--- config.mk ---
export PLATFORM = asap7
export DESIGN_NAME = mux4_rr_arbiter_flat
export DESIGN_NICKNAME = d
export VERILOG_FILES = /design/src/rtl/mux4_rr_arbiter_pkg.sv /design/src/rtl/mux4_rr_arbiter_if.sv /design/src/rtl/mux4_rr_arbiter_rr_pick4.sv /design/src/rtl/mux4_rr_arbiter.sv /design/src/flat_wrapper.sv
export SDC_FILE = /design/constraint.sdc
export NUM_CORES = 1
export LEC_CHECK = 0
export CAP_MARGIN = 20
export CELL_PAD_IN_SITES_DETAIL_PLACEMENT = 1
export CELL_PAD_IN_SITES_GLOBAL_PLACEMENT = 1
export CORE_UTILIZATION = 51
export CORNER = TC
export CTS_CLUSTER_SIZE = 10
export DETAILED_ROUTE_END_ITERATION = 12
export DONT_BUFFER_PORTS = 1
export PLACE_DENSITY = 0.85
export SLEW_MARGIN = 20
export SYNTH_ARGS = -nofsm -noshare
export SYNTH_HDL_FRONTEND = slang
export SYNTH_SLANG_ARGS = --single-unit
--- constraint.sdc ---
# times in ps, capacitances in fF
create_clock -name clock -period 1000 [get_ports clock]
set_input_delay 250 -clock clock [delete_from_list [all_inputs] [get_ports clock]]
set_output_delay 250 -clock clock [all_outputs]
set_load 10 [all_outputs]
--- src/rtl/mux4_rr_arbiter_pkg.sv ---
// Shared definitions for the four-way round-robin operand/writeback arbiter.
// Holds the FSM encoding, the mux select codes and the one-hot helper.
package mux4_rr_arbiter_pkg;

    localparam int DATA_W = 16;

    typedef enum logic {
        ST_IDLE  = 1'b0,
        ST_GRANT = 1'b1
    } state_t;

    localparam logic [1:0] SEL_IN1 = 2'b00;
    localparam logic [1:0] SEL_IN2 = 2'b01;
    localparam logic [1:0] SEL_IN3 = 2'b10;
    localparam logic [1:0] SEL_IN4 = 2'b11;

    function automatic logic [3:0] onehot4(input logic [1:0] sel);
        logic [3:0] v;
        case (sel)
            SEL_IN1: v = 4'b0001;
            SEL_IN2: v = 4'b0010;
            SEL_IN3: v = 4'b0100;
            SEL_IN4: v = 4'b1000;
            default: v = 4'b0000;
        endcase
        return v;
    endfunction

endpackage

--- src/rtl/mux4_rr_arbiter_if.sv ---
// Requester/consumer bundle of the four-way arbiter.
// The slave side is the arbiter itself; the master side drives requests and ready.
interface mux4_rr_arbiter_if
    import mux4_rr_arbiter_pkg::*;
#(
    parameter int WIDTH = DATA_W
);
    logic [3:0]       req;
    logic [3:0]       last;
    logic [WIDTH-1:0] in1;
    logic [WIDTH-1:0] in2;
    logic [WIDTH-1:0] in3;
    logic [WIDTH-1:0] in4;
    logic             out_ready;
    logic [3:0]       grant;
    logic [3:0]       ack;
    logic [1:0]       op;
    logic [WIDTH-1:0] out;
    logic             out_valid;
    logic             busy;

    modport master (
        output req, last, in1, in2, in3, in4, out_ready,
        input  grant, ack, op, out, out_valid, busy
    );

    modport slave (
        input  req, last, in1, in2, in3, in4, out_ready,
        output grant, ack, op, out, out_valid, busy
    );
endinterface

--- src/rtl/mux4_rr_arbiter_rr_pick4.sv ---
// Combinational 4-way round-robin picker: first set request at or after rr_ptr.
// Reusable by any arbiter that keeps its own pointer.
module rr_pick4 (
    input  logic [3:0] i_req,
    input  logic [1:0] i_rr_ptr,
    output logic [1:0] o_winner,
    output logic       o_any
);

    // Scan from farthest to nearest offset so the nearest set request wins.
    always_comb begin
        logic [1:0] w_idx;
        w_idx    = i_rr_ptr;
        o_winner = i_rr_ptr;
        o_any    = |i_req;
        for (int k = 3; k >= 0; k--) begin
            w_idx    = i_rr_ptr + 2'(k);
            o_winner = i_req[w_idx] ? w_idx : o_winner;
        end
    end

endmodule

--- src/rtl/mux4_rr_arbiter.sv ---
// Round-robin burst arbiter for four requesters onto one registered datapath port.
// Bursts end on last, on the hold limit, or when the owner withdraws its request.
module mux4_rr_arbiter
    import mux4_rr_arbiter_pkg::*;
#(
    parameter int WIDTH    = DATA_W,
    parameter int MAX_HOLD = 4
) (
    input  logic             clock,
    input  logic             reset,
    mux4_rr_arbiter_if.slave bus
);

    state_t           r_state;
    logic [3:0]       r_grant;
    logic [1:0]       r_op;
    logic [3:0]       r_cnt;
    logic [1:0]       r_rr_ptr;
    logic [WIDTH-1:0] r_out;
    logic             r_out_valid;

    state_t           w_state_nxt;
    logic [3:0]       w_grant_nxt;
    logic [1:0]       w_op_nxt;
    logic [3:0]       w_cnt_nxt;
    logic [1:0]       w_rr_ptr_nxt;
    logic [WIDTH-1:0] w_out_nxt;
    logic             w_out_valid_nxt;
    logic [3:0]       w_ack;
    logic [WIDTH-1:0] w_sel_data;
    logic [1:0]       w_winner;
    logic             w_any;
    logic             w_cap;
    logic             w_release;

    rr_pick4 u_pick (
        .i_req    (bus.req),
        .i_rr_ptr (r_rr_ptr),
        .o_winner (w_winner),
        .o_any    (w_any)
    );

    // Four-way operand mux driven by the registered select.
    always_comb begin
        case (r_op)
            SEL_IN1: w_sel_data = bus.in1;
            SEL_IN2: w_sel_data = bus.in2;
            SEL_IN3: w_sel_data = bus.in3;
            SEL_IN4: w_sel_data = bus.in4;
            default: w_sel_data = bus.in1;
        endcase
    end

    assign w_cap     = (r_state == ST_GRANT) & bus.req[r_op] & (~r_out_valid | bus.out_ready);
    assign w_release = (w_cap & bus.last[r_op])
                     | (w_cap & (r_cnt == 4'(MAX_HOLD - 1)))
                     | ~bus.req[r_op];

    // Next-state and datapath update; consumer drain applies in every state.
    always_comb begin
        w_state_nxt     = r_state;
        w_grant_nxt     = r_grant;
        w_op_nxt        = r_op;
        w_cnt_nxt       = r_cnt;
        w_rr_ptr_nxt    = r_rr_ptr;
        w_out_nxt       = r_out;
        w_out_valid_nxt = (r_out_valid & bus.out_ready & ~w_cap) ? 1'b0 : r_out_valid;
        w_ack           = 4'b0000;
        case (r_state)
            ST_IDLE: begin
                if (w_any) begin
                    w_state_nxt = ST_GRANT;
                    w_grant_nxt = onehot4(w_winner);
                    w_op_nxt    = w_winner;
                    w_cnt_nxt   = 4'd0;
                end else begin
                    w_grant_nxt = 4'b0000;
                end
            end
            ST_GRANT: begin
                if (w_cap) begin
                    w_out_nxt       = w_sel_data;
                    w_out_valid_nxt = 1'b1;
                    w_cnt_nxt       = r_cnt + 4'd1;
                    w_ack           = onehot4(r_op);
                end else begin
                    w_cnt_nxt = r_cnt;
                end
                if (w_release) begin
                    w_state_nxt  = ST_IDLE;
                    w_grant_nxt  = 4'b0000;
                    w_rr_ptr_nxt = r_op + 2'd1;
                end else begin
                    w_state_nxt = ST_GRANT;
                end
            end
            default: begin
                w_state_nxt = ST_IDLE;
                w_grant_nxt = 4'b0000;
            end
        endcase
    end

    // State and datapath registers; reset discards any word in flight.
    always_ff @(posedge clock or negedge reset) begin
        if (!reset) begin
            r_state     <= ST_IDLE;
            r_grant     <= 4'b0000;
            r_op        <= SEL_IN1;
            r_cnt       <= 4'd0;
            r_rr_ptr    <= 2'd0;
            r_out       <= '0;
            r_out_valid <= 1'b0;
        end else begin
            r_state     <= w_state_nxt;
            r_grant     <= w_grant_nxt;
            r_op        <= w_op_nxt;
            r_cnt       <= w_cnt_nxt;
            r_rr_ptr    <= w_rr_ptr_nxt;
            r_out       <= w_out_nxt;
            r_out_valid <= w_out_valid_nxt;
        end
    end

    assign bus.grant     = r_grant;
    assign bus.ack       = w_ack;
    assign bus.op        = r_op;
    assign bus.out       = r_out;
    assign bus.out_valid = r_out_valid;
    assign bus.busy      = (r_state == ST_GRANT);

endmodule
--- src/flat_wrapper.sv ---
// flat-port wrapper written by rule: the top's interface ports become plain ports
module mux4_rr_arbiter_flat import mux4_rr_arbiter_pkg::*;
#(
    parameter int WIDTH    = DATA_W,
    parameter int MAX_HOLD = 4
)
  (clock, reset, bus_req, bus_last, bus_in1, bus_in2, bus_in3, bus_in4, bus_out_ready, bus_grant, bus_ack, bus_op, bus_out, bus_out_valid, bus_busy);
  mux4_rr_arbiter_if #(.WIDTH(WIDTH)) bus_i ();
  input  logic clock;
  input  logic reset;
  input wire logic [$bits(bus_i.req)-1:0] bus_req;
  input wire logic [$bits(bus_i.last)-1:0] bus_last;
  input wire logic [$bits(bus_i.in1)-1:0] bus_in1;
  input wire logic [$bits(bus_i.in2)-1:0] bus_in2;
  input wire logic [$bits(bus_i.in3)-1:0] bus_in3;
  input wire logic [$bits(bus_i.in4)-1:0] bus_in4;
  input wire logic [$bits(bus_i.out_ready)-1:0] bus_out_ready;
  output wire logic [$bits(bus_i.grant)-1:0] bus_grant;
  output wire logic [$bits(bus_i.ack)-1:0] bus_ack;
  output wire logic [$bits(bus_i.op)-1:0] bus_op;
  output wire logic [$bits(bus_i.out)-1:0] bus_out;
  output wire logic [$bits(bus_i.out_valid)-1:0] bus_out_valid;
  output wire logic [$bits(bus_i.busy)-1:0] bus_busy;
  assign bus_i.req = bus_req;
  assign bus_i.last = bus_last;
  assign bus_i.in1 = bus_in1;
  assign bus_i.in2 = bus_in2;
  assign bus_i.in3 = bus_in3;
  assign bus_i.in4 = bus_in4;
  assign bus_i.out_ready = bus_out_ready;
  assign bus_grant = bus_i.grant;
  assign bus_ack = bus_i.ack;
  assign bus_op = bus_i.op;
  assign bus_out = bus_i.out;
  assign bus_out_valid = bus_i.out_valid;
  assign bus_busy = bus_i.busy;
  mux4_rr_arbiter #(.WIDTH(WIDTH), .MAX_HOLD(MAX_HOLD)) u_core (.clock(clock), .reset(reset), .bus(bus_i));
endmodule
--- asap7_excerpts/config.mk ---
# From asap7/config.mk (excerpt)
# The design's config.mk overrides what is set with ?=.
export DONT_USE_CELLS          = *x1p*_ASAP7* *xp*_ASAP7*
export DONT_USE_CELLS          += SDF* ICG*
export PLACE_DENSITY ?= 0.60
export MIN_ROUTING_LAYER       ?= M2
export MIN_CLK_ROUTING_LAYER   ?= M4
export MAX_ROUTING_LAYER       ?= M7
--- asap7_excerpts/tech.lef ---
# From asap7/lef/asap7_tech_1x_201209.lef (excerpt)
LAYER M2
  TYPE ROUTING ;
  DIRECTION HORIZONTAL ;
  WIDTH 0.018 ;
  PITCH 0.045 0.036 ;
END M2
LAYER M3
  TYPE ROUTING ;
  DIRECTION VERTICAL ;
  PITCH 0.036 ;
  WIDTH 0.018 ;
END M3
LAYER M4
  TYPE ROUTING ;
  DIRECTION HORIZONTAL ;
  PITCH 0.048 ;
  WIDTH 0.024 ;
END M4
LAYER M5
  TYPE ROUTING ;
  DIRECTION VERTICAL ;
  PITCH 0.048 ;
  WIDTH 0.024 ;
END M5
LAYER M6
  TYPE ROUTING ;
  DIRECTION HORIZONTAL ;
  PITCH 0.064 ;
  WIDTH 0.032 ;
END M6
LAYER M7
  TYPE ROUTING ;
  DIRECTION VERTICAL ;
  PITCH 0.064 ;
  WIDTH 0.032 ;
  TYPE ROUTING ;
  DIRECTION VERTICAL ;
END M7
# From asap7/lef/asap7sc7p5t_28_R_1x_220121a.lef (excerpt)
SITE asap7sc7p5t
  CLASS CORE ;
  SIZE 0.054 BY 0.270 ;
END asap7sc7p5t
--- asap7_excerpts/setRC.tcl ---
# From asap7/setRC.tcl (excerpt)
# Resistance in kohm and capacitance in fF, per um of wire. Final timing uses extracted values instead.
set_layer_rc -layer M2 -resistance 4.62311E-02 -capacitance 1.84542E-01
set_layer_rc -layer M3 -resistance 3.63251E-02 -capacitance 1.53955E-01
set_layer_rc -layer M4 -resistance 2.03083E-02 -capacitance 1.89434E-01
set_layer_rc -layer M5 -resistance 1.93005E-02 -capacitance 1.71593E-01
set_layer_rc -layer M6 -resistance 1.18619E-02 -capacitance 1.76146E-01
set_layer_rc -layer M7 -resistance 1.25311E-02 -capacitance 1.47030E-01
set_wire_rc -signal -resistance 3.23151E-02 -capacitance 1.73323E-01
set_wire_rc -clock -resistance 5.13971E-02 -capacitance 1.44549E-01
--- asap7_excerpts/cells.lib ---
/* An excerpt, not the whole library; the values are those that the flow read. It holds, for a
   selection of cell families, the type with the most total area after synthesis of run 1. It also
   covers part of the worst setup path after layout of run 1. Delay tables are given for some arcs
   of that path, cut to the rows and columns near its slews and loads. Further tables are examples,
   with their first few index points only. Units and nominal conditions, the same in each file, are
   given once. Other cells, attributes and tables are omitted. */
/* asap7/lib/NLDM/asap7sc7p5t_AO_RVT_TT_nldm_211120.lib.gz */
library (asap7sc7p5t_AO_RVT_TT_nldm_211120) {
  delay_model : table_lookup;
  capacitive_load_unit (1,ff);
  leakage_power_unit : "1pW";
  time_unit : "1ps";
  voltage_unit : "1V";
  nom_temperature : 25;
  nom_voltage : 0.7;
  operating_conditions (PVT_0P7V_25C) {
    process : 1;
    temperature : 25;
    voltage : 0.7;
  }
  cell (AO21x1_ASAP7_75t_R) {
    area : 0.08748;
    leakage_power () {
      value : 121.333;
    }
    pin (Y) {
      direction : output;
      function : "(A1 * A2) + (B)";
    }
    pin (A1) {
      direction : input;
      capacitance : 0.556025;
      rise_capacitance : 0.556025;
      fall_capacitance : 0.547479;
    }
    pin (A2) {
      direction : input;
      capacitance : 0.57002;
      rise_capacitance : 0.57002;
      fall_capacitance : 0.56961;
    }
    pin (B) {
      direction : input;
      capacitance : 0.570737;
      rise_capacitance : 0.56451;
      fall_capacitance : 0.570737;
    }
  }
}
/* asap7/lib/NLDM/asap7sc7p5t_INVBUF_RVT_TT_nldm_220122.lib.gz */
library (asap7sc7p5t_INVBUF_RVT_TT_nldm_211120) {
  lu_table_template (delay_template_7x7_x1) {
    variable_1 : input_net_transition;
    variable_2 : total_output_net_capacitance;
  }
  cell (INVx1_ASAP7_75t_R) {
    area : 0.04374;
    pin (Y) {
      direction : output;
      function : "!A";
      timing () {
        related_pin : "A";
        timing_sense : negative_unate;
        timing_type : combinational;
        cell_fall (delay_template_7x7_x1) {
          index_1 ("5, 10, 20");
          index_2 ("2.88, 5.76");
          values ( \
            "13.0781, 22.4237", \
            "14.8368, 24.1492", \
            "18.4017, 27.697" \
          );
        }
      }
    }
    pin (A) {
      direction : input;
      capacitance : 0.619928;
      rise_capacitance : 0.619928;
      fall_capacitance : 0.619647;
    }
  }
  cell (INVx2_ASAP7_75t_R) {
    area : 0.05832;
    pin (Y) {
      direction : output;
      function : "!A";
      timing () {
        related_pin : "A";
        timing_sense : negative_unate;
        timing_type : combinational;
        cell_rise (delay_template_7x7_x1) {
          index_1 ("10, 20, 40");
          index_2 ("5.76, 11.52, 23.04");
          values ( \
            "16.9408, 28.3718, 51.0889", \
            "20.7805, 32.1129, 54.7735", \
            "27.8112, 39.6002, 62.1793" \
          );
        }
      }
    }
    pin (A) {
      direction : input;
      capacitance : 1.19281;
      rise_capacitance : 1.19281;
      fall_capacitance : 1.19161;
    }
  }
}
/* asap7/lib/NLDM/asap7sc7p5t_OA_RVT_TT_nldm_211120.lib.gz */
library (asap7sc7p5t_OA_RVT_TT_nldm_211120) {
  lu_table_template (delay_template_7x7_x1) {
    variable_1 : input_net_transition;
    variable_2 : total_output_net_capacitance;
  }
  cell (OA211x2_ASAP7_75t_R) {
    area : 0.11664;
    leakage_power () {
      value : 158.446;
    }
    pin (Y) {
      direction : output;
      function : "(A1 * B * C) + (A2 * B * C)";
      timing () {
        related_pin : "A2";
        timing_sense : positive_unate;
        timing_type : combinational;
        cell_fall (delay_template_7x7_x1) {
          index_1 ("20, 40");
          index_2 ("5.76, 11.52");
          values ( \
            "46.1009, 56.8596", \
            "52.7151, 63.1819" \
          );
        }
      }
    }
    pin (A1) {
      direction : input;
      capacitance : 0.488092;
      rise_capacitance : 0.483123;
      fall_capacitance : 0.488092;
    }
    pin (A2) {
      direction : input;
      capacitance : 0.516908;
      rise_capacitance : 0.516651;
      fall_capacitance : 0.516908;
    }
    pin (B) {
      direction : input;
      capacitance : 0.393812;
      rise_capacitance : 0.393812;
      fall_capacitance : 0.387549;
    }
    pin (C) {
      direction : input;
      capacitance : 0.404454;
      rise_capacitance : 0.404454;
      fall_capacitance : 0.395856;
    }
  }
}
/* asap7/lib/NLDM/asap7sc7p5t_SEQ_RVT_TT_nldm_220123.lib */
library (asap7sc7p5t_SEQ_RVT_TT_nldm_220123) {
  power_lut_template (passive_power_template_7x1) {
    variable_1 : input_transition_time;
  }
  cell (DFFASRHQNx1_ASAP7_75t_R) {
    area : 0.37908;
    leakage_power () {
      value : 288.555;
    }
    pin (QN) {
      direction : output;
      function : "IQN";
    }
    pin (CLK) {
      direction : input;
      capacitance : 0.462899;
      rise_capacitance : 0.462899;
      fall_capacitance : 0.461096;
      internal_power () {
        when : "(!D * !RESETN * !SETN * !QN)";
        rise_power (passive_power_template_7x1) {
          index_1 ("5, 10");
          values ( \
            "0.267014, 0.264108" \
          );
        }
      }
    }
    pin (D) {
      direction : input;
      capacitance : 0.561679;
      rise_capacitance : 0.561679;
      fall_capacitance : 0.558755;
    }
    pin (RESETN) {
      direction : input;
      capacitance : 0.73979;
      rise_capacitance : 0.73979;
      fall_capacitance : 0.737324;
    }
    pin (SETN) {
      direction : input;
      capacitance : 1.07945;
      rise_capacitance : 1.07724;
      fall_capacitance : 1.07945;
    }
    ff (IQN,IQNN) {
      clear : "!SETN";
      clocked_on : "CLK";
      next_state : "!D";
      preset : "!RESETN";
    }
  }
}
/* asap7/lib/NLDM/asap7sc7p5t_SIMPLE_RVT_TT_nldm_211120.lib.gz */
library (asap7sc7p5t_SIMPLE_RVT_TT_nldm_211120) {
  lu_table_template (delay_template_7x7_x1) {
    variable_1 : input_net_transition;
    variable_2 : total_output_net_capacitance;
  }
  cell (AND2x2_ASAP7_75t_R) {
    area : 0.08748;
    leakage_power () {
      value : 149.786;
    }
    pin (Y) {
      direction : output;
      function : "(A * B)";
    }
    pin (A) {
      direction : input;
      capacitance : 0.483326;
      rise_capacitance : 0.483326;
      fall_capacitance : 0.470103;
    }
    pin (B) {
      direction : input;
      capacitance : 0.526322;
      rise_capacitance : 0.526025;
      fall_capacitance : 0.526322;
    }
  }
  cell (OR3x1_ASAP7_75t_R) {
    area : 0.08748;
    pin (Y) {
      direction : output;
      function : "(A) + (B) + (C)";
      timing () {
        related_pin : "C";
        timing_sense : positive_unate;
        timing_type : combinational;
        cell_fall (delay_template_7x7_x1) {
          index_1 ("40, 80, 160, 320");
          index_2 ("0.72, 1.44, 2.88");
          values ( \
            "34.8504, 38.4776, 44.4442", \
            "40.131, 43.9123, 50.0861", \
            "47.9471, 51.9898, 58.5046", \
            "60.1479, 64.6324, 71.6151" \
          );
        }
      }
    }
    pin (A) {
      direction : input;
      capacitance : 0.591509;
      rise_capacitance : 0.591509;
      fall_capacitance : 0.589412;
    }
    pin (B) {
      direction : input;
      capacitance : 0.553062;
      rise_capacitance : 0.541743;
      fall_capacitance : 0.553062;
    }
    pin (C) {
      direction : input;
      capacitance : 0.553348;
      rise_capacitance : 0.540973;
      fall_capacitance : 0.553348;
    }
  }
}
== The excerpt's cells in the synthesized netlist of run 1 ==
{| class="wikitable"
|+ Instances and area
! library cell !! number !! area of all instances (um^2)
|-
| DFFASRHQNx1 || 30 || 11.372
|-
| AO21x1 || 53 || 4.636
|-
| AND2x2 || 39 || 3.412
|-
| OA211x2 || 21 || 2.449
|-
| INVx1 || 30 || 1.312
|-
| OR3x1 || 7 || 0.612
|-
| INVx2 || 3 || 0.175
|-
| types not in the excerpt (26) || 81 || 8.777
|-
| all cells || 264 || 32.747
|}

== Cell delays on the worst setup path of the routed design of run 1 ==
With extracted wires. A load is pins plus wire; the timer also models wire resistance, so a delay can differ from the table's value at that load.

* Kind: input port to output port
* Input arrival: 250.0 ps

{| class="wikitable"
|+ Arcs
! library cell !! arc !! edge in and out !! input wire delay (ps) !! slew at the input (ps) !! fanout !! output load (fF) !! cell delay (ps) !! output arrival (ps)
|-
| INVx1 || A to Y || rise to fall || 0.1 || 0.2 || 5 || 2.96 || 11.5 || 261.5
|-
| OA211x2 || A2 to Y || fall to fall || 0.4 || 22.7 || 7 || 6.86 || 48.8 || 310.7
|-
| OR3x1 || B to Y || fall to fall || 0.5 || 37.2 || 21 || 16.34 || 86.3 || 397.6
|-
| OR3x1 || C to Y || fall to fall || 4.7 || 125.6 || 1 || 1.54 || 48.9 || 451.2
|-
| INVx2 || A to Y || fall to rise || 0.2 || 20.4 || 1 || 10.31 || 29.4 || 480.8
|}

* Arrival time: 481.7 ps
* Required time: 750.0 ps
* Setup slack: 268.3 ps

==> metrics.yaml, run 1 <==
critPathSlowestCell: "OR3x1"
syn_inst: 264
ys_ff_latch: 30
routedWlPerCell_um: 2.07
drcViolationCount: 0
die_height_um: 10.0
path_common_cell: "OR3x1"
cts_buffer_depth: 2
dpl_cell_area_um2: 34.0
critPathMaxFanout: 21
postLayoutCoreUtil_pct: 55.9
worstHoldPathType: "reg -> reg"
wl_um: 706
synth_common_cells: "53 x AO21x1, 39 x AND2x2, 30 x DFFASRHQNx1, 30 x INVx1, 22 x OR2x2"
drt_pass1_iterations: 4
start_util_pct: 52.7
ant_nets: 0
synth.largest_area_cell: "DFFASRHQNx1"
clk_pin_slew_ps: 29
avgSynthCellArea_um2: 0.124
final_max_slew_viol_count: 0
std_cell_rows: 29
rsz0062_at_grt: "false"
cts_hold_buffers: 0
stdcell_area_um2: 34.7
first_global_vias: 2451
nets: 358
grt_start_max_net_pins: 38
finalSetupTns_ps: 0
die_w_um: 10.0
overflow: 0
synthTopCellsByArea: "DFFASRHQNx1 35%, AO21x1 14%, AND2x2 10%, OA211x2 7.5%, OR2x2 5.9%"
relSlewSlack_pct: 45.1
grt_pass1_wl_mm: 1.12
worstPathRequired_ps: 750
coreArea_um2: 62.2
cts-root-buf: "BUFx2"
ys_seq_area_share_pct: 34.7
routabilityCongestion: 0.517
ir_worst_vdd_v: 0.00163
cts_tree: "done"
ys_warn_count: 1
drv_cap: 0
synthArstFlopShare_pct: 100
finClkSkew_ps: 3.96
synth_top_area_share_pct: 34.7
area_growth_pct: 6.05
period_minus_slack_ps: 732
diodes: 0
io_pins: 103
ys.flop_type: "DFFASRHQNx1"
max_freq_mhz: 1370
p_leak_nw: 23.1
crit_buf_inv: 2
drive_above_1_share_pct: 36.4
dp.final_hpwl_um: 536
clkSinkCount: 30
dieArea_um2: 100
first_iter_violations: 79
setup_violations: 0
worst_pin_slew_ps: 176
syn-cell-area_um2: 32.7
cts_inserted_buffers: 5
clock_latency_ps: 49
cp.arrival_ps: 482
numPortBuffers: 0
path_cells: "INVx1, OA211x2, OR3x1, OR3x1, INVx2"
ctsResizeCount: 0
slowest_delay_ps: 86
num_vias: 2384
period_share_pct: 73.2
grt_usage_pct: 8.80
htree_levels: 2
worstSetupEndpointType: "output pin"
final_hold_viol_count: 0
cts_setup_buffers: 0
yosysUniqueCellTypes: 33
p_per_area_mw_per_mm2: 8770
synth.most_common_cell: "AO21x1"
start_kind: "input pin"
crit_type: "in -> out"
status: "complete, no violations"
critPathTopFamily: "simple AND/OR/NAND/NOR gates"
viasPerCell: 6.99
placed cells by master, fill, tap and decap left out, drive strengths merged, types with 6 or more instances in the layout:
cell,netlist,layout
AND3,6,6
DFFASRHQN,30,30
OA211,21,21
TIEHI,1,30
NAND2,7,7
AND2,39,39
OR2,22,22
AO21,53,53
OR3,7,7
BUF,19,9
INV,33,33
report_power, final:
group	internal (mW)	total (mW)	switching [mW]	leakage, nW
Clock	0.0134	0.0253	0.0119	0.955
Sequential	0.0580	0.0736	0.0156	5.01
Combinational	0.0779	0.206	0.128	17.1
final timing paths:
kind,start,end,slack [ps],depth (start not counted)
max,bus_req[1],bus_ack[3],268,5
min,u_core.bus.grant[3]$_DFFE_PN0P_,u_core.bus.grant[3]$_DFFE_PN0P_,56,1
max reg2reg,u_core.bus.op[0]$_DFFE_PN0P_,u_core.bus.grant[0]$_DFFE_PN0P_,553,6
min reg2reg,u_core.bus.grant[3]$_DFFE_PN0P_,u_core.bus.grant[3]$_DFFE_PN0P_,56,1
max in group asynchronous,reset,u_core.bus.out[2]$_DFFE_PN0P_,810,0
min in group asynchronous,reset,u_core.bus.out[9]$_DFFE_PN0P_,173,0
layout make-up:
| class | instances | area (um2) |
|---|---|---|
| multi-input combinational | 181 | 17.9 |
| tie | 30 | 1.31 |
| timing repair buffer | 2 | 0.175 |
| clock buffer | 7 | 0.773 |
| inverter | 33 | 1.49 |
| fill | 477 | 27.4 |
| tap | 58 | 1.69 |
| sequential | 30 | 11.4 |
through the flow:
| stage | power, mW | cells | setup WS [ps] | hold WS (ps) |
|---|---|---|---|---|
| global placement | 0.279 | 334 | 273 | 57.3 |
| global route | 0.316 | 341 | 261 | 57.6 |
| finish | 0.304 | 341 | 268 | 55.7 |
| floorplan | 0.281 | 293 | 315 | 55.0 |
| detailed placement | 0.281 | 334 | 272 | 57.5 |
| CTS | 0.306 | 341 | 270 | 56.1 |
worst reg2reg max path: cells and delay by family, from the launching register on:
family	cells	stage delay [ps]
AOI/OAI and AO/OA	4	188
buffers and inverters	2	135
DFF	1	105
state kept, by name, indices dropped and copies added (netlist names):
| signal | flops |
|---|---|
| u_core.bus.busy | 1 |
| u_core.bus.out | 16 |
| u_core.r_cnt | 4 |
| u_core.bus.out_valid | 1 |
| u_core.bus.op | 2 |
| u_core.bus.grant | 4 |
| u_core.r_rr_ptr | 2 |
kinds of logic after synthesis:
family | synth area share (%)
other | 0.134
AO/OA/AOI/OAI | 29.3
AND/OR/NAND/NOR | 24.5
flip-flops | 34.7
buffers and inverters | 10.4
XOR/XNOR | 0.980
per-layer routing:
metal  routed length [um]  GRT usage (%)
M2                    239           16.5
M7                      0              0
M5                     63           3.96
M4                     91           5.55
M6                      0              0
M3                    312           17.2
Power figures use the tool's default switching activity.
==> inputs of run 2 (changes only) <==
--- a/config.mk
+++ b/config.mk
@@ -5,15 +5,16 @@
 export SDC_FILE = /design/constraint.sdc
 export NUM_CORES = 1
 export LEC_CHECK = 0
+export ABC_AREA = 1
 export CAP_MARGIN = 20
 export CELL_PAD_IN_SITES_DETAIL_PLACEMENT = 1
 export CELL_PAD_IN_SITES_GLOBAL_PLACEMENT = 1
-export CORE_UTILIZATION = 51
+export CORE_UTILIZATION = 48
 export CORNER = TC
 export CTS_CLUSTER_SIZE = 10
 export DETAILED_ROUTE_END_ITERATION = 12
 export DONT_BUFFER_PORTS = 1
-export PLACE_DENSITY = 0.85
+export PLACE_DENSITY = 0.8
 export SLEW_MARGIN = 20
 export SYNTH_ARGS = -nofsm -noshare
 export SYNTH_HDL_FRONTEND = slang
==> constraint.sdc (replaced) <==
# times in ps, capacitances in fF
create_clock -name clock -period 730 [get_ports clock]
set_input_delay 182.5 -clock clock [delete_from_list [all_inputs] [get_ports clock]]
set_output_delay 182.5 -clock clock [all_outputs]
set_load 10 [all_outputs]
==> run 2 against run 1 <==
  * Cell area grew 1.8%
  * Combinational power grew 37%
  * Via count shrank 4.2%
  * Power grew 35%
  * Die area grew 5.4%
  * Critical path depth grew 1
  * Clock skew grew 0.71 ps
  * Sequential share of layout area shrank 0.58 points
  * Clock power grew 38%
  * Sequential power grew 29%
  * Cell count shrank 2.1%
  * Global-route usage shrank 0.67 points
  * Largest power group unchanged
==> metrics.yaml, run 2 <==
status: "complete, no violations"
drcViolationCount: 0
wl_um: 697
crit_type: "reg -> out"
worstSetupEndpointType: "output pin"
die_height_um: 10.3
nets: 348
synth.most_common_cell: "INVx1"
std_cell_rows: 30
max_freq_mhz: 1620
relSlewSlack_pct: 49.6
routedWlPerCell_um: 2.09
ctsResizeCount: 0
area_growth_pct: 7.44
start_util_pct: 49.5
layout_commonest_cell: "INVx1"
coreArea_um2: 66.5
syn_inst: 249
first_global_vias: 2335
synth_top_area_share_pct: 34.6
p_per_area_mw_per_mm2: 11600
clock_latency_ps: 50
cts_inserted_buffers: 5
cts_buffer_depth: 2
first_iter_violations: 20
reg2reg_from: "u_core.bus.op[0]$_DFFE_PN0P_"
drt_pass1_iterations: 4
drv_cap: 0
yosysUniqueCellTypes: 31
finalSetupTns_ps: 0
ys.flop_type: "DFFASRHQNx1"
p_leak_nw: 21.5
cts_tree: "done"
clk_pin_slew_ps: 28
critPathTopFamily: "simple AND/OR/NAND/NOR gates"
grt_usage_pct: 8.12
ys_warn_count: 1
ir_worst_vdd_v: 0.00203
num_vias: 2285
routabilityCongestion: 0.542
avgSynthCellArea_um2: 0.132
worstPathRequired_ps: 548
final_hold_viol_count: 0
synthTopCellsByArea: "DFFASRHQNx1 35%, AO22x1 13%, OAI21x1 6.4%, OA21x2 5.9%, INVx1 5.2%"
synth.largest_area_cell: "DFFASRHQNx1"
dp.final_hpwl_um: 563
period_minus_slack_ps: 617
slowest_delay_ps: 110
finClkSkew_ps: 4.67
worstHoldStart: "u_core.r_cnt[1]$_DFFE_PN0P_"
postLayoutCoreUtil_pct: 53.2
die_w_um: 10.3
synthArstFlopShare_pct: 100
start_kind: "flop"
worstHoldPathType: "reg -> reg"
viasPerCell: 6.84
ys_seq_area_share_pct: 34.6
final_max_slew_viol_count: 0
critPathSlowestCell: "DFFASRHQNx1"
setup_violations: 0
rsz0062_at_grt: "false"
clkSinkCount: 30
dieArea_um2: 106
period_share_pct: 84.5
grt_pass1_wl_mm: 1.11
cts_setup_buffers: 0
diodes: 0
ys_ff_latch: 30
critPathMaxFanout: 21
final_cell_mix: "39 x INVx1, 32 x AO22x1, 30 x DFFASRHQNx1, 30 x TIEHIx1, 19 x OA21x2"
critPathLaunch: "u_core.bus.op[0]$_DFFE_PN0P_"
crit_buf_inv: 1
overflow: 0
largest_reg_flops: 16
synth_common_cells: "39 x INVx1, 32 x AO22x1, 30 x DFFASRHQNx1, 19 x OA21x2, 18 x OAI21x1"
numPortBuffers: 0
ant_nets: 0
io_pins: 103
worst_pin_slew_ps: 161
cp.arrival_ps: 434
cts_hold_buffers: 0
drive_above_1_share_pct: 20.8
syn-cell-area_um2: 32.9
grt_start_max_net_pins: 31
cts-root-buf: "BUFx2"
htree_levels: 2
path_cells: "INVx6, NOR2x2, AOI22x1, AOI21x1, OAI21x1, NOR2x1"
[run 2: cell count changes in the layout (fill, tap and decap cells not counted), sizes merged, moves of 11 or more]
cell	previous run	this run
AO22	3	32
NAND2	7	19
OR2	22	0
AOI21	0	11
AO21	53	22
OAI21	2	18
NOR2	1	18
OA211	21	0
AND2	39	8
INV	33	44
OA21	3	19
[run 2: cell families after synthesis]
group	share of synthesized area [%]
xor+xnor	1.02
other cells	0.133
simple gates	16.3
compound gates	37.4
flops	34.6
buf+inv	10.6
[run 2: power by group]
group	switching, mW	total, mW	internal, mW
clock network	0.0163	0.0348	0.0185
logic	0.192	0.282	0.0894
registers	0.0208	0.0946	0.0738
total	0.229	0.411	0.182
[run 2: final timing paths]
kind / to / slack, ps / cells after the start
min: u_core.r_cnt[1]$_DFFE_PN0P_ / 62 / 1
max: bus_ack[2] / 113 / 6
min in group asynchronous: u_core.r_cnt[2]$_DFFE_PN0P_ / 103 / 0
max in group asynchronous: u_core.r_cnt[0]$_DFFE_PN0P_ / 609 / 0
min reg2reg: u_core.r_cnt[1]$_DFFE_PN0P_ / 62 / 1
max reg2reg: u_core.r_cnt[1]$_DFFE_PN0P_ / 319 / 8
[run 2: cell type report]
class / count / area, um2
inverters: 44 / 2.10
well taps: 60 / 1.75
tie cells: 30 / 1.31
fillers: 483 / 31.1
clock buffers: 8 / 0.816
flip-flops and latches: 30 / 11.4
multi-input cells: 162 / 18.0
[run 2: layer usage]
metal	vias up	global-route usage (%)	routed length [um]
M4	61	4.79	98
M5	0	3.74	58
M3	170	14.9	293
M7	-	0	0
M6	0	0	0
M2	1196	16.7	247
M1	858	-	-
[run 2: through the flow]
| step | hold slack (ps) | setup WS, ps | total power, mW | cell area (um2) | cells |
|---|---|---|---|---|---|
| 2_1_floorplan | 59.3 | 213 | 0.374 | 34.2 | 278 |
| 3_3_place_gp | 61.9 | 176 | 0.377 | 34.5 | 326 |
| 3_5_place_dp | 63.0 | 171 | 0.380 | 34.5 | 326 |
| 4_1_cts | 61.6 | 111 | 0.414 | 35.4 | 334 |
| 5_1_grt | 63.5 | 92.4 | 0.428 | 35.4 | 334 |
| 6_report | 61.6 | 113 | 0.411 | 35.4 | 334 |
==> inputs of run 3 (changes only) <==
==> constraint.sdc (replaced) <==
# times in ps, capacitances in fF
create_clock -name clock -period 573 [get_ports clock]
set_input_delay 143.25 -clock clock [delete_from_list [all_inputs] [get_ports clock]]
set_output_delay 143.25 -clock clock [all_outputs]
set_load 10 [all_outputs]
==> run 3 against run 2 <==
  * Worst hold slack worse by 0.33 ps
  * Core utilization rose by 0.53 points
  * Setup slack got worse by 80 ps
  * Clock power grew 28%
  * Largest cell class unchanged
==> metrics.yaml, run 3 (synthesis results as in run 2) <==
status: "complete, no violations"
cts_tree: "done"
ant_nets: 0
cp.arrival_ps: 397
m3_usage_pct: 14.9
viasPerCell: 6.86
io_pins: 103
final_cell_mix: "39 x INVx1, 32 x AO22x1, 30 x DFFASRHQNx1, 30 x TIEHIx1, 19 x OA21x2"
htree_levels: 2
seqCellArea_um2: 11.4
routedWlPerCell_um: 2.11
nets: 352
largest_reg_flops: 16
use_m4_pct: 4.34
cts_inserted_buffers: 5
cts-root-buf: "BUFx2"
drive_above_1_share_pct: 21.9
m4WireLength_um: 80
layout_commonest_cell: "INVx1"
crit_type: "reg -> out"
dieArea_um2: 106
numPortBuffers: 0
clk_pin_slew_ps: 29
worstPathRequired_ps: 430
start_kind: "flop"
worstHoldPathType: "reg -> reg"
worstSetupEndpointType: "output pin"
diodes: 0
relSlewSlack_pct: 59.9
num_vias: 2320
routabilityCongestion: 0.549
drv_cap: 0
setup_violations: 0
clkSinkCount: 30
drt_pass1_iterations: 3
period_minus_slack_ps: 540
cts_setup_buffers: 0
start_util_pct: 49.5
fillers: 486
ir_worst_vdd_v: 0.00241
area_growth_pct: 8.51
finalSetupTns_ps: 0
postLayoutCoreUtil_pct: 53.7
max_freq_mhz: 1850
coreArea_um2: 66.5
first_iter_violations: 16
first_global_vias: 2340
grt_util_m2_pct: 18.3
ctsResizeCount: 0
final_max_slew_viol_count: 0
wl_m3_um: 301
rsz0062_at_grt: "false"
die_w_um: 10.3
drcViolationCount: 0
overflow: 0
timing.hold.ws_ps: 61.3
cts_hold_buffers: 0
grt_usage_pct: 8.37
critPathMaxFanout: 21
grt_start_max_net_pins: 31
worst_pin_slew_ps: 128
drt-m2-wl_um: 271
dp.final_hpwl_um: 578
p_per_area_mw_per_mm2: 14800
final_hold_viol_count: 0
multi_input_area_um2: 18.0
wl_um: 714
cts_buffer_depth: 2
p_leak_nw: 22.1
die_height_um: 10.3
grt_pass1_wl_mm: 1.14
finClkSkew_ps: 3.64
busiest_layer: "M2"
std_cell_rows: 30
period_share_pct: 94.3
clock_latency_ps: 50
-- run 3: cell count changes in the layout (fill, tap and decap cells not counted), sizes merged --
cell  previous run  this run
BUF              8        12
-- run 3: critical path, stage by stage, from the launching register on --
cell and delay (ps):
DFFASRHQNx1 109, INVx6 31, NOR2x2 38, AOI22x1 24
AOI21x1 27, INVx2 15, NOR2x2 38, AND2x2 54
-- run 3: power by group --
| group | switching, mW | internal (mW) | total (mW) |
|---|---|---|---|
| Clock | 0.0210 | 0.0236 | 0.0447 |
| Sequential | 0.0265 | 0.0940 | 0.121 |
| Combinational | 0.246 | 0.117 | 0.363 |
-- run 3: per-layer routing --
layer / part of all wire [%] / up-vias
M3: 42 / 157
M7: 0 / -
M4: 11 / 66
M1: - / 866
M5: 8.4 / 0
M6: 0 / 0
M2: 38 / 1231
-- run 3: worst paths after layout --
kind                                                        end  slack, ps  cells past startpoint                         start
worst max-delay path                                 bus_ack[3]         33                      7  u_core.bus.op[0]$_DFFE_PN0P_
worst min-delay path                u_core.r_cnt[1]$_DFFE_PN0P_         61                      1   u_core.r_cnt[1]$_DFFE_PN0P_
worst max register to register      u_core.r_cnt[0]$_DFFE_PN0P_        181                      9  u_core.bus.op[0]$_DFFE_PN0P_
worst min register to register      u_core.r_cnt[1]$_DFFE_PN0P_         61                      1   u_core.r_cnt[1]$_DFFE_PN0P_
max in group asynchronous       u_core.bus.grant[0]$_DFFE_PN0P_        492                      0                         reset
min in group asynchronous         u_core.bus.out[7]$_DFFE_PN0P_         65                      0                         reset
-- run 3: final cells by class --
| class | instances | area share, % |
|---|---|---|
| clock buffer | 8 | 2.29 |
| inverter | 44 | 5.88 |
| multi-input combinational | 162 | 50.4 |
| sequential | 30 | 31.8 |
| tap | 60 | 4.90 |
| tie | 30 | 3.67 |
| timing repair buffer | 4 | 0.980 |
-- run 3: stage by stage --
step	worst slack [ps]	cells	power, mW	area, um2
3_3_place_gp	96.5	330	0.483	34.9
5_1_grt	8.13	338	0.550	35.7
4_1_cts	33.3	338	0.532	35.7
6_report	32.9	338	0.528	35.7
3_5_place_dp	94.3	330	0.488	34.9
2_1_floorplan	125	278	0.476	34.2
